`src/rtl/mipi_dsi_pkg.sv`:
```
// Shared DSI video-controller definitions: data types, limits, FSM states and header helpers.
// Counter saturation also lives here.
package mipi_dsi_pkg;

  localparam logic [15:0] MAX_WC = 16'd7680;
  localparam int          ERR_W  = 8;

  localparam logic [5:0] DT_VSS     = 6'h01;
  localparam logic [5:0] DT_VSE     = 6'h11;
  localparam logic [5:0] DT_HSS     = 6'h21;
  localparam logic [5:0] DT_HSE     = 6'h31;
  localparam logic [5:0] DT_EOTP    = 6'h08;
  localparam logic [5:0] DT_NULL    = 6'h09;
  localparam logic [5:0] DT_BLANK   = 6'h19;
  localparam logic [5:0] DT_LONG_29 = 6'h29;
  localparam logic [5:0] DT_LONG_39 = 6'h39;
  localparam logic [5:0] DT_RGB888  = 6'h3E;

  typedef enum logic [1:0] {
    ST_IDLE = 2'd0,
    ST_PIX  = 2'd1,
    ST_SKIP = 2'd2
  } state_t;

  // Header word layout is {ECC[31:24], WC[23:8], DI[7:0]}; DT is DI[5:0], VC bits ignored.
  function automatic logic [5:0] hdr_dt(input logic [31:0] w);
    return w[5:0];
  endfunction

  function automatic logic [15:0] hdr_wc(input logic [31:0] w);
    return w[23:8];
  endfunction

  function automatic logic is_long_dt(input logic [5:0] dt);
    case (dt)
      DT_RGB888, DT_BLANK, DT_NULL, DT_LONG_29, DT_LONG_39: return 1'b1;
      default:                                              return 1'b0;
    endcase
  endfunction

  function automatic logic [ERR_W-1:0] sat_inc(input logic [ERR_W-1:0] c);
    return (&c) ? c : c + {{(ERR_W-1){1'b0}}, 1'b1};
  endfunction

endpackage

```
`src/rtl/mipi_dsi_video_ctrl_if.sv`:
```
// Slicer-to-controller word stream plus the video timing / pixel / error outputs.
interface mipi_dsi_video_ctrl_if;
  import mipi_dsi_pkg::*;

  logic [31:0]      din;
  logic             validin;
  logic             pktheader;
  logic             v_vsync;
  logic             v_hsync;
  logic [47:0]      v_pixel;
  logic [1:0]       v_pvalid;
  logic             v_line_end;
  logic [ERR_W-1:0] err_trunc;
  logic [ERR_W-1:0] err_align;
  logic [ERR_W-1:0] err_wc;

  modport master (
    output din, validin, pktheader,
    input  v_vsync, v_hsync, v_pixel, v_pvalid, v_line_end, err_trunc, err_align, err_wc
  );

  modport slave (
    input  din, validin, pktheader,
    output v_vsync, v_hsync, v_pixel, v_pvalid, v_line_end, err_trunc, err_align, err_wc
  );
endinterface

```
`src/rtl/mipi_pixel_gearbox.sv`:
```
// Repacks 0..4 payload bytes per word into 24-bit RGB pixels, up to two per clock.
// Keeps a 0..2 byte residual between words; earliest byte becomes R.
module mipi_pixel_gearbox (
  input  logic        clk,
  input  logic        rst_n,
  input  logic        en,
  input  logic        flush,
  input  logic        last,
  input  logic [2:0]  nbytes,
  input  logic [31:0] data,
  output logic [47:0] pixel,
  output logic [1:0]  pvalid,
  output logic        line_end,
  output logic        misalign
);

  logic [15:0] res_r;
  logic [1:0]  res_cnt_r;
  logic [47:0] comb_s;
  logic [2:0]  total_s;
  logic [1:0]  npix_s;
  logic [1:0]  rem_s;
  logic [15:0] nres_s;
  logic [23:0] pix0_s;
  logic [23:0] pix1_s;

  // Byte stream (residual first, little-endian by arrival) and pixel split
  always_comb begin
    case (res_cnt_r)
      2'd1:    comb_s = {8'h00, data, res_r[7:0]};
      2'd2:    comb_s = {data, res_r};
      default: comb_s = {16'h0000, data};
    endcase
    total_s = {1'b0, res_cnt_r} + nbytes;
    if (total_s >= 3'd6) begin
      npix_s = 2'd2;
    end else if (total_s >= 3'd3) begin
      npix_s = 2'd1;
    end else begin
      npix_s = 2'd0;
    end
    case (npix_s)
      2'd2: begin
        rem_s  = 2'(total_s - 3'd6);
        nres_s = 16'h0000;
      end
      2'd1: begin
        rem_s  = 2'(total_s - 3'd3);
        nres_s = comb_s[39:24];
      end
      default: begin
        rem_s  = total_s[1:0];
        nres_s = comb_s[15:0];
      end
    endcase
    pix0_s   = {comb_s[7:0],   comb_s[15:8],  comb_s[23:16]};
    pix1_s   = {comb_s[31:24], comb_s[39:32], comb_s[47:40]};
    misalign = en & ~flush & last & (rem_s != 2'd0);
  end

  // Residual state and registered pixel pulses
  always_ff @(posedge clk or negedge rst_n) begin
    if (!rst_n) begin
      res_r     <= 16'h0000;
      res_cnt_r <= 2'd0;
      pixel     <= 48'h0;
      pvalid    <= 2'b00;
      line_end  <= 1'b0;
    end else begin
      pixel    <= 48'h0;
      pvalid   <= 2'b00;
      line_end <= 1'b0;
      if (flush) begin
        res_r     <= 16'h0000;
        res_cnt_r <= 2'd0;
      end else if (en) begin
        case (npix_s)
          2'd2: begin
            pvalid <= 2'b11;
            pixel  <= {pix1_s, pix0_s};
          end
          2'd1: begin
            pvalid <= 2'b01;
            pixel  <= {24'h000000, pix0_s};
          end
          default: pvalid <= 2'b00;
        endcase
        line_end <= last;
        if (last) begin
          res_r     <= 16'h0000;
          res_cnt_r <= 2'd0;
        end else begin
          res_r     <= nres_s;
          res_cnt_r <= rem_s;
        end
      end
    end
  end

endmodule

```
`src/rtl/mipi_dsi_video_ctrl.sv`:
```
// DSI RX sequencer: decodes packet headers, tracks payload byte accounting, emits sync pulses,
// feeds RGB888 payload to the pixel gearbox and keeps saturating protocol error counters.
module mipi_dsi_video_ctrl
  import mipi_dsi_pkg::*;
(
  input logic                  clk,
  input logic                  rst_n,
  mipi_dsi_video_ctrl_if.slave bus
);

  state_t           state_r;
  logic [16:0]      bytes_left_r;
  logic             vsync_r;
  logic             hsync_r;
  logic [ERR_W-1:0] err_trunc_r;
  logic [ERR_W-1:0] err_align_r;
  logic [ERR_W-1:0] err_wc_r;

  logic             hdr_s;
  logic             pay_s;
  logic [5:0]       dt_s;
  logic [15:0]      wc_s;
  logic             wc_ok_s;
  logic [2:0]       take_s;
  logic [16:0]      data_left_s;
  logic [2:0]       ndata_s;
  logic             last_s;
  logic             gb_en_s;
  logic             gb_flush_s;
  logic             gb_misalign_s;

  // Word classification and per-word byte accounting; the trailing 2 bytes of a payload are CRC
  always_comb begin
    hdr_s   = bus.validin & bus.pktheader;
    pay_s   = bus.validin & ~bus.pktheader & (state_r != ST_IDLE);
    dt_s    = hdr_dt(bus.din);
    wc_s    = hdr_wc(bus.din);
    wc_ok_s = (wc_s != 16'd0) && (wc_s <= MAX_WC);
    if (bytes_left_r >= 17'd4) begin
      take_s = 3'd4;
    end else begin
      take_s = bytes_left_r[2:0];
    end
    if (bytes_left_r > 17'd2) begin
      data_left_s = bytes_left_r - 17'd2;
    end else begin
      data_left_s = 17'd0;
    end
    if (data_left_s >= {14'd0, take_s}) begin
      ndata_s = take_s;
    end else begin
      ndata_s = data_left_s[2:0];
    end
    last_s     = (bytes_left_r <= 17'd4);
    gb_en_s    = pay_s & (state_r == ST_PIX);
    gb_flush_s = hdr_s & (state_r == ST_PIX);
  end

  mipi_pixel_gearbox u_gearbox (
    .clk      (clk),
    .rst_n    (rst_n),
    .en       (gb_en_s),
    .flush    (gb_flush_s),
    .last     (last_s),
    .nbytes   (ndata_s),
    .data     (bus.din),
    .pixel    (bus.v_pixel),
    .pvalid   (bus.v_pvalid),
    .line_end (bus.v_line_end),
    .misalign (gb_misalign_s)
  );

  // Packet FSM, sync pulses and saturating error counters
  always_ff @(posedge clk or negedge rst_n) begin
    if (!rst_n) begin
      state_r      <= ST_IDLE;
      bytes_left_r <= 17'd0;
      vsync_r      <= 1'b0;
      hsync_r      <= 1'b0;
      err_trunc_r  <= {ERR_W{1'b0}};
      err_align_r  <= {ERR_W{1'b0}};
      err_wc_r     <= {ERR_W{1'b0}};
    end else begin
      vsync_r <= 1'b0;
      hsync_r <= 1'b0;
      if (gb_misalign_s) begin
        err_align_r <= sat_inc(err_align_r);
      end
      if (hdr_s) begin
        // A header inside a payload aborts that packet and is decoded on the spot
        if (state_r != ST_IDLE) begin
          err_trunc_r <= sat_inc(err_trunc_r);
        end
        if (is_long_dt(dt_s)) begin
          if (wc_ok_s) begin
            bytes_left_r <= {1'b0, wc_s} + 17'd2;
            state_r      <= (dt_s == DT_RGB888) ? ST_PIX : ST_SKIP;
          end else begin
            err_wc_r     <= sat_inc(err_wc_r);
            bytes_left_r <= 17'd0;
            state_r      <= ST_IDLE;
          end
        end else begin
          bytes_left_r <= 17'd0;
          state_r      <= ST_IDLE;
          vsync_r      <= (dt_s == DT_VSS);
          hsync_r      <= (dt_s == DT_HSS);
        end
      end else if (pay_s) begin
        case (state_r)
          ST_PIX, ST_SKIP: begin
            bytes_left_r <= bytes_left_r - {14'd0, take_s};
            if (last_s) begin
              state_r <= ST_IDLE;
            end
          end
          default: state_r <= ST_IDLE;
        endcase
      end
    end
  end

  assign bus.v_vsync   = vsync_r;
  assign bus.v_hsync   = hsync_r;
  assign bus.err_trunc = err_trunc_r;
  assign bus.err_align = err_align_r;
  assign bus.err_wc    = err_wc_r;

endmodule

```
`src/flat_wrapper.sv`:
```
// flat-port wrapper written by rule: the top's interface ports become plain ports
module mipi_dsi_video_ctrl_flat import mipi_dsi_pkg::*;
  (clk, rst_n, bus_din, bus_validin, bus_pktheader, bus_v_vsync, bus_v_hsync, bus_v_pixel, bus_v_pvalid, bus_v_line_end, bus_err_trunc, bus_err_align, bus_err_wc);
  mipi_dsi_video_ctrl_if bus_i ();
  input logic clk;
  input logic rst_n;
  input wire logic [$bits(bus_i.din)-1:0] bus_din;
  input wire logic [$bits(bus_i.validin)-1:0] bus_validin;
  input wire logic [$bits(bus_i.pktheader)-1:0] bus_pktheader;
  output wire logic [$bits(bus_i.v_vsync)-1:0] bus_v_vsync;
  output wire logic [$bits(bus_i.v_hsync)-1:0] bus_v_hsync;
  output wire logic [$bits(bus_i.v_pixel)-1:0] bus_v_pixel;
  output wire logic [$bits(bus_i.v_pvalid)-1:0] bus_v_pvalid;
  output wire logic [$bits(bus_i.v_line_end)-1:0] bus_v_line_end;
  output wire logic [$bits(bus_i.err_trunc)-1:0] bus_err_trunc;
  output wire logic [$bits(bus_i.err_align)-1:0] bus_err_align;
  output wire logic [$bits(bus_i.err_wc)-1:0] bus_err_wc;
  assign bus_i.din = bus_din;
  assign bus_i.validin = bus_validin;
  assign bus_i.pktheader = bus_pktheader;
  assign bus_v_vsync = bus_i.v_vsync;
  assign bus_v_hsync = bus_i.v_hsync;
  assign bus_v_pixel = bus_i.v_pixel;
  assign bus_v_pvalid = bus_i.v_pvalid;
  assign bus_v_line_end = bus_i.v_line_end;
  assign bus_err_trunc = bus_i.err_trunc;
  assign bus_err_align = bus_i.err_align;
  assign bus_err_wc = bus_i.err_wc;
  mipi_dsi_video_ctrl u_core (.clk(clk), .rst_n(rst_n), .bus(bus_i));
endmodule
```
`config.mk`:
```
export PLATFORM = ihp-sg13g2
export DESIGN_NAME = mipi_dsi_video_ctrl_flat
export DESIGN_NICKNAME = d
export VERILOG_FILES = /design/src/rtl/mipi_dsi_pkg.sv /design/src/rtl/mipi_dsi_video_ctrl_if.sv /design/src/rtl/mipi_pixel_gearbox.sv /design/src/rtl/mipi_dsi_video_ctrl.sv /design/src/flat_wrapper.sv
export SDC_FILE = /design/constraint.sdc
export NUM_CORES = 1
export LEC_CHECK = 0
export ABC_AREA = 1
export ABC_CLOCK_PERIOD_IN_PS = 5200
export BUFFER_PORTS_ARGS = -buffer_cell sg13g2_buf_2
export CAP_MARGIN = 25
export CORE_ASPECT_RATIO = 0.7
export CORE_UTILIZATION = 50
export DETAILED_ROUTE_END_ITERATION = 8
export MAX_ROUTING_LAYER = Metal4
export PLACE_DENSITY_LB_ADDON = 0.08
export SLEW_MARGIN = 0
export SYNTH_ARGS = -nofsm -noshare
export SYNTH_HDL_FRONTEND = slang
export SYNTH_HIERARCHICAL = 1
export SYNTH_SLANG_ARGS = --single-unit
```
`constraint.sdc`:
```
create_clock -name clk -period 5.2 [get_ports clk]
set_clock_uncertainty 0.05 [all_clocks]
set_input_delay 1.04 -clock clk [delete_from_list [all_inputs] [get_ports clk]]
set_output_delay 1.04 -clock clk [all_outputs]
set_load 0.05 [all_outputs]
```
## Word-level counts from Yosys, hierarchy flattened

Index checks and enable logic that the tools add are counted.

- Flip-flop bits (word level): 114
- Bits in latches: 0
- Memory bits (writable): 0
- Memory bits (read-only): 0
- Input port bits: 36
- Output and inout bits: 77
- Memories: 0

- Add/sub/neg operators: 9
- $mul: 0
- Divide/modulo/power cells: 0
- $lt $le $gt $ge: 7
- Eq/ne operators: 14
- Shifts and indexed selects: 0
- Muxes and demuxes: 40
- Bitwise gates (word level): 14
- Reductions and logical operators: 17

Operator list:

| operator | number |
|---|---|
| 48-bit case mux with 2 select lines | 2 |
| 17-bit two-way mux | 6 |
| 48-bit two-way mux | 2 |
| 16-bit two-way mux | 3 |
| 16-bit case mux with 2 select lines | 1 |
| 2-bit two-way mux | 13 |
| 8-bit by 1-bit adder with 8-bit output, second input constant | 3 |
| 6-bit equality test, second input constant | 4 |
| 8-bit AND reduction | 3 |
| 16-bit by 2-bit adder with 17-bit output, second input constant | 1 |
| 17-bit by 3-bit >= comparator with 1-bit output | 1 |
| 17-bit by 3-bit >= comparator with 1-bit output, second input constant | 1 |
| 17-bit by 2-bit > comparator with 1-bit output, second input constant | 1 |
| 17-bit by 3-bit less-or-equal comparator with 1-bit output, second input constant | 1 |
| 17-bit by 2-bit subtractor with 17-bit output, second input constant | 1 |
| 17-bit by 3-bit subtractor with 17-bit output | 1 |
| 16-bit by 13-bit less-or-equal comparator with 1-bit output, second input constant | 1 |
| 16-bit nonzero test | 1 |
| 2-bit nonzero test | 5 |
| 1-bit two-way mux | 9 |
| 1-bit bitwise AND | 8 |
| 2-bit case mux with 2 select lines | 2 |
| 2-bit by 1-bit equality test with 1-bit output, second input constant | 3 |
| 2-bit equality test, second input constant | 3 |
| 16 further kinds | 25 |

## Logic depth before layout (Yosys ltp)

- Depth after elaboration: 13
- Mapped depth: 25
- Mapped depth without buffers: 24

## Modules after synthesis

Netlist, hierarchy kept.

Modules (own cells, without submodules):

| module | times used | cells each | area an instance (um^2) | seq. area each (um^2) |
|---|---|---|---|---|
| mipi_pixel_gearbox | 1 | 372 | 6098.8 | 3380.2 |
| mipi_dsi_video_ctrl | 1 | 344 | 4809.7 | 2204.5 |

## Worst setup path before layout

No wires, ideal clock.

- Kind: register -> register
- Start point: reg u_core.bytes_left_r[6]
- End point: reg u_core.err_align_r[4], in the netlist u_core/bus.err_align[4]
- Setup time: 0.130 ns
- Data arrival time: 2.051 ns
- Slack: 2.969 ns
- Cell stages (with the launch flop): 25
- Path buffers: 2
- Clock period less this slack: 2.231 ns
- Path through: dfrbpq_1 -> nor2_2 -> nand2_2 -> nor2_2 -> nand2_2 -> inv_1 -> o21ai_1 -> nand2_1 -> nand3_1 -> inv_1 -> and3_1 -> nand2_2 -> inv_1 -> nor2_1 -> nand2_1 -> nand3_1 -> buf_8 -> inv_4 -> buf_8 -> a21oi_1 -> a21oi_1 -> nand2_1 -> nor2_1 -> nand2_1 -> xnor2_1

- Longest elaborated chain between the ends: 13
- Elaborated cells between the ends (all ways): 22
- Those cells by class: add/sub: 4; order compare: 6; eq/ne: 2; mux: 6; bitwise: 2; reduce/logical: 2

RTL lines:

| element | RTL line | RTL |
|---|---|---|
| start, declared | mipi_dsi_video_ctrl.sv:12 | `logic [16:0] bytes_left_r;` |
| start signal, assigned | mipi_dsi_video_ctrl.sv:96 | `bytes_left_r <= {1'b0, wc_s} + 17'd2;` |
| start signal, assigned | mipi_dsi_video_ctrl.sv:112 | `bytes_left_r <= bytes_left_r - {14'd0, take_s};` |
| 17-bit by 2-bit subtractor with 17-bit output, or another cell as far along | mipi_dsi_video_ctrl.sv:45 | `data_left_s = bytes_left_r - 17'd2;` |
| 17-bit two-way mux / 3-bit two-way mux (equally long branches) | mipi_dsi_video_ctrl.sv:44, mipi_dsi_video_ctrl.sv:39 |  |
| 17-bit by 3-bit >= comparator with 1-bit output | mipi_dsi_video_ctrl.sv:49 | `if (data_left_s >= {14'd0, take_s}) begin` |
| 3-bit two-way mux (*) | mipi_dsi_video_ctrl.sv:49 |  |
| via u_core.ndata_s[0] | mipi_dsi_video_ctrl.sv:26 | `logic [2:0] ndata_s;` |
| 2-bit by 3-bit adder with 3-bit output (*) | mipi_pixel_gearbox.sv:34 | `total_s = {1'b0, res_cnt_r} + nbytes;` |
| 3-bit by 2-bit >= comparator with 1-bit output | mipi_pixel_gearbox.sv:37 | `end else if (total_s >= 3'd3) begin` |
| 1-bit two-way mux | mipi_pixel_gearbox.sv:37 |  |
| 2-bit two-way mux | mipi_pixel_gearbox.sv:35 | `if (total_s >= 3'd6) begin` |
| 2-bit by 1-bit equality test with 1-bit output / 2-bit equality test (equally long branches) | mipi_pixel_gearbox.sv:42 | `case (npix_s)` |
| 2-bit case mux with 2 select lines (*) | mipi_pixel_gearbox.sv:42 |  |
| 2-bit nonzero test (*) | mipi_pixel_gearbox.sv:58 | `misalign = en & ~flush & last & (rem_s != 2'd0);` |
| 1-bit bitwise AND (*) | mipi_pixel_gearbox.sv:58 |  |
| via u_core.gb_misalign_s | mipi_dsi_video_ctrl.sv:30 | `logic gb_misalign_s;` |
| 2-bit AND reduction (no line) (*) | - |  |
| end signal, assigned | mipi_dsi_video_ctrl.sv:81 | `err_align_r <= {ERR_W{1'b0}};` |
| end signal, assigned | mipi_dsi_video_ctrl.sv:87 | `err_align_r <= sat_inc(err_align_r);` |
| end, declared | mipi_dsi_video_ctrl.sv:16 | `logic [ERR_W-1:0] err_align_r;` |

The timed path passes the listed nets; every way through them passes the cells marked *.
A chain may end at the register's enable or synchronous reset.

## Worst setup path after layout

Same ends and word-level chain as after synthesis.

==> flow_summary.toml <==
[routing]
wl_metal4_um = 678
metal2Wirelength_um = 12400
dr.pass1.iters = 4
first_iter_violations = 400
wl_metal3_um = 12100
ant_nets = 0
wl_um = 25200
vias = 5552
routedWlPerCell_um = 27.6
drcViolationCount = 0
via_per_inst = 6.09

[layout]
final_cell_mix = "nand2_1 (162), dfrbpq_1 (114), buf_2 (112)"
drive_above_1_share_pct = 21.2
syn_to_final_growth_pct = 23.9
fin_nets = 936
num-fill-cells = 1064
fin_util_pct = 63.5
mostFrequentLayoutCell = "nand2_1"
antenna_cells = 0
final_cell_area_mm2 = 0.0135

[timing]
min_period_ns = 2.77
drv_fanout = 1
timing.hold.ws_ns = 0.236
tns_ns = 0
fin_crit_sh_pct = 53.3
tightestPinTransition_ns = 0.633
slew_headroom_pct = 74.8
rsz0062_at_grt = "no"
finalHoldViolations = 0
fmax_ghz = 0.361
maxSlewViolCount = 0
setup_viol = 0

[global_route]
grt_max_degree = 17
overflow = 0
grt_pass1_vias = 5755
grt_use_total_pct = 13.9
antenna_found_initial = 0
grt_pass1_wl_um = 39300

[clocking]
cts_resized = 0
clkLatencyLatePin_ns = 0.36
postCtsSetupBuffers = 0
clk_pin_slew_ns = 0.02
cts_tree = "done"
cts_sinks = 114
cts_max_path_buffers = 3
htreeDepth = 5
cts_made_buffers = 49
cts-root-buf = "buf_8"
cts_hold_buf = 0

[yosys]
yosysWarnings = 5
synth_area_leader_cell = "dfrbpq_1"
netlist.area_leader.share_pct = 51.2
ys_types = 31
yosysSeqAreaShare_pct = 51.2
synth_fp_nets = 752
synth_area_leaders = "dfrbpq_1 (51%), nand2_1 (11%), a22oi_1 (3.8%)"
synth_area_mm2 = 0.0109
synth_cells = 716
synth_seq_cells = 114
syn_area_per_cell_um2 = 15.2

[placement]
portBuffers = 112
placed_cell_area_mm2 = 0.0119
place.gp.congestion = 0.608
dpl.hpwl_um = 19500

[die]
row_count = 32
initial_core_util_pct = 51.2
taps = 0
dieArea_mm2 = 0.0336
die_y_um = 159
io_pins = 113
coreArea_mm2 = 0.0213
dieWidth_um = 212

[setup_path]
crit_buf_inv = 3
max_stage_delay_ns = 0.20
crit_chain = "nor2_2 > nand2_2 > nor2_2 > nand2_2 > inv_1 > o21ai_1 > nand2_1 > nand3_1 > inv_1 > and3_1 > nor2_1 > nor2_1 > nand2_1 > nand3_1 > buf_1 > nand2_1 > nand2_1 > nand2_1 > a21oi_1 > nand2_1 > nor2_1 > nand2_1 > xnor2_1"
critPathKind = "reg2reg"
crit_required_ns = 5.39
critPathTopFamily = "simple AND/OR/NAND/NOR gates"
cp-end-kind = "flop"
crit_arrival_ns = 2.96
worst_setup_path_start_kind = "flop"
crit_fanout = 8
path_common_cell = "nand2_1"
cpMaxStageDelayCell = "dfrbpq_1"

[pwr]
leakage_nw = 583
peakVddDrop_mv = 7.96
powerDensity_mw_per_mm2 = 200

[run_status]
violations = "max-fanout violations"
status = "finished with violations"

[hold_path]
hp-class = "reg2reg"

[job]
cap_violations = 0
-- cells in the mapped netlist --
library cell	number
nand3_1	42
buf_4	9
nor2_1	56
inv_2	2
a21o_1	1
buf_1	9
nand2b_1	4
nand3b_1	13
nor3_1	15
nor4_1	1
and3_1	3
inv_8	1
nand2_1	162
nand2_2	8
inv_1	71
or3_1	1
nor2_2	12
xor2_1	5
o21ai_1	39
a21oi_1	31
and2_1	1
nor3_2	6
dfrbpq_1	114
buf_8	4
buf_2	4
mux2_1	8
a22oi_1	38
nor2b_1	35
xnor2_1	18
inv_4	2
nor2b_2	1
-- power by group --
part	internal, mW	switching, mW
Combinational	0.0663	0.127
Sequential	1.21	0.0169
Clock	0.918	0.364
Total	2.20	0.508
-- stage by stage --
stage	power [mW]	setup slack (ns)	instances
after floorplan	1.36	2.97	716
after global placement	1.42	2.46	849
after detailed placement	1.43	2.37	849
after CTS	2.71	2.46	912
after global routing	2.78	2.14	912
final	2.70	2.43	912
-- final timing paths --
path	start	end	slack, ns	depth (start not counted)
setup / recovery	u_core/bytes_left_r[6]	u_core/bus.err_align[4]	2.43	23
hold reg to reg	u_core/bus.err_wc[3]	u_core/bus.err_wc[3]	0.24	1
max in group asynchronous	rst_n	u_core/state_r[1]	3.06	6
setup reg to reg	u_core/bytes_left_r[6]	u_core/bus.err_align[4]	2.43	23
hold / removal	u_core/bus.err_wc[3]	u_core/bus.err_wc[3]	0.24	1
min in group asynchronous	rst_n	u_core/bus.err_trunc[5]	0.84	1
-- flip-flops by register name, summed over array words and instances, names as in the netlist --
| signal | count |
|---|---|
| u_core/state_r | 2 |
| u_core/bus.err_trunc | 8 |
| u_core/bus.v_hsync | 1 |
| u_core/bytes_left_r | 17 |
| u_core/u_gearbox/pvalid | 2 |
| u_core/u_gearbox/pixel | 48 |
| u_core/u_gearbox/res_r | 16 |
| u_core/u_gearbox/res_cnt_r | 2 |
| u_core/bus.err_align | 8 |
| u_core/bus.err_wc | 8 |
| u_core/u_gearbox/line_end | 1 |
| u_core/bus.v_vsync | 1 |
-- layer usage --
layer	GRT usage, %	part of all wire (%)	vias to the layer above
Metal1	-	-	2798
Metal3	17.1	48	139
Metal2	23.7	49	2615
Metal5	-	0	-
Metal4	0.0654	2.7	0
-- cell type report --
type	count	area [µm²]	share of cell area, %
clock buffers	49	1500	11.1
clock inverters	14	76.2	0.564
inverters	76	441	3.26
multi-input cells	500	4560	33.7
flip-flops and latches	114	5580	41.3
repair buffers	159	1360	10.0
-- logic make-up after synthesis --
kind of cell	share of synthesized area (%)
compound gates	9.72
buf+inv	7.04
simple gates	27.7
xor+xnor	3.06
flops	51.2
mux	1.33
No activity file was read; power rests on OpenSTA's default activity.
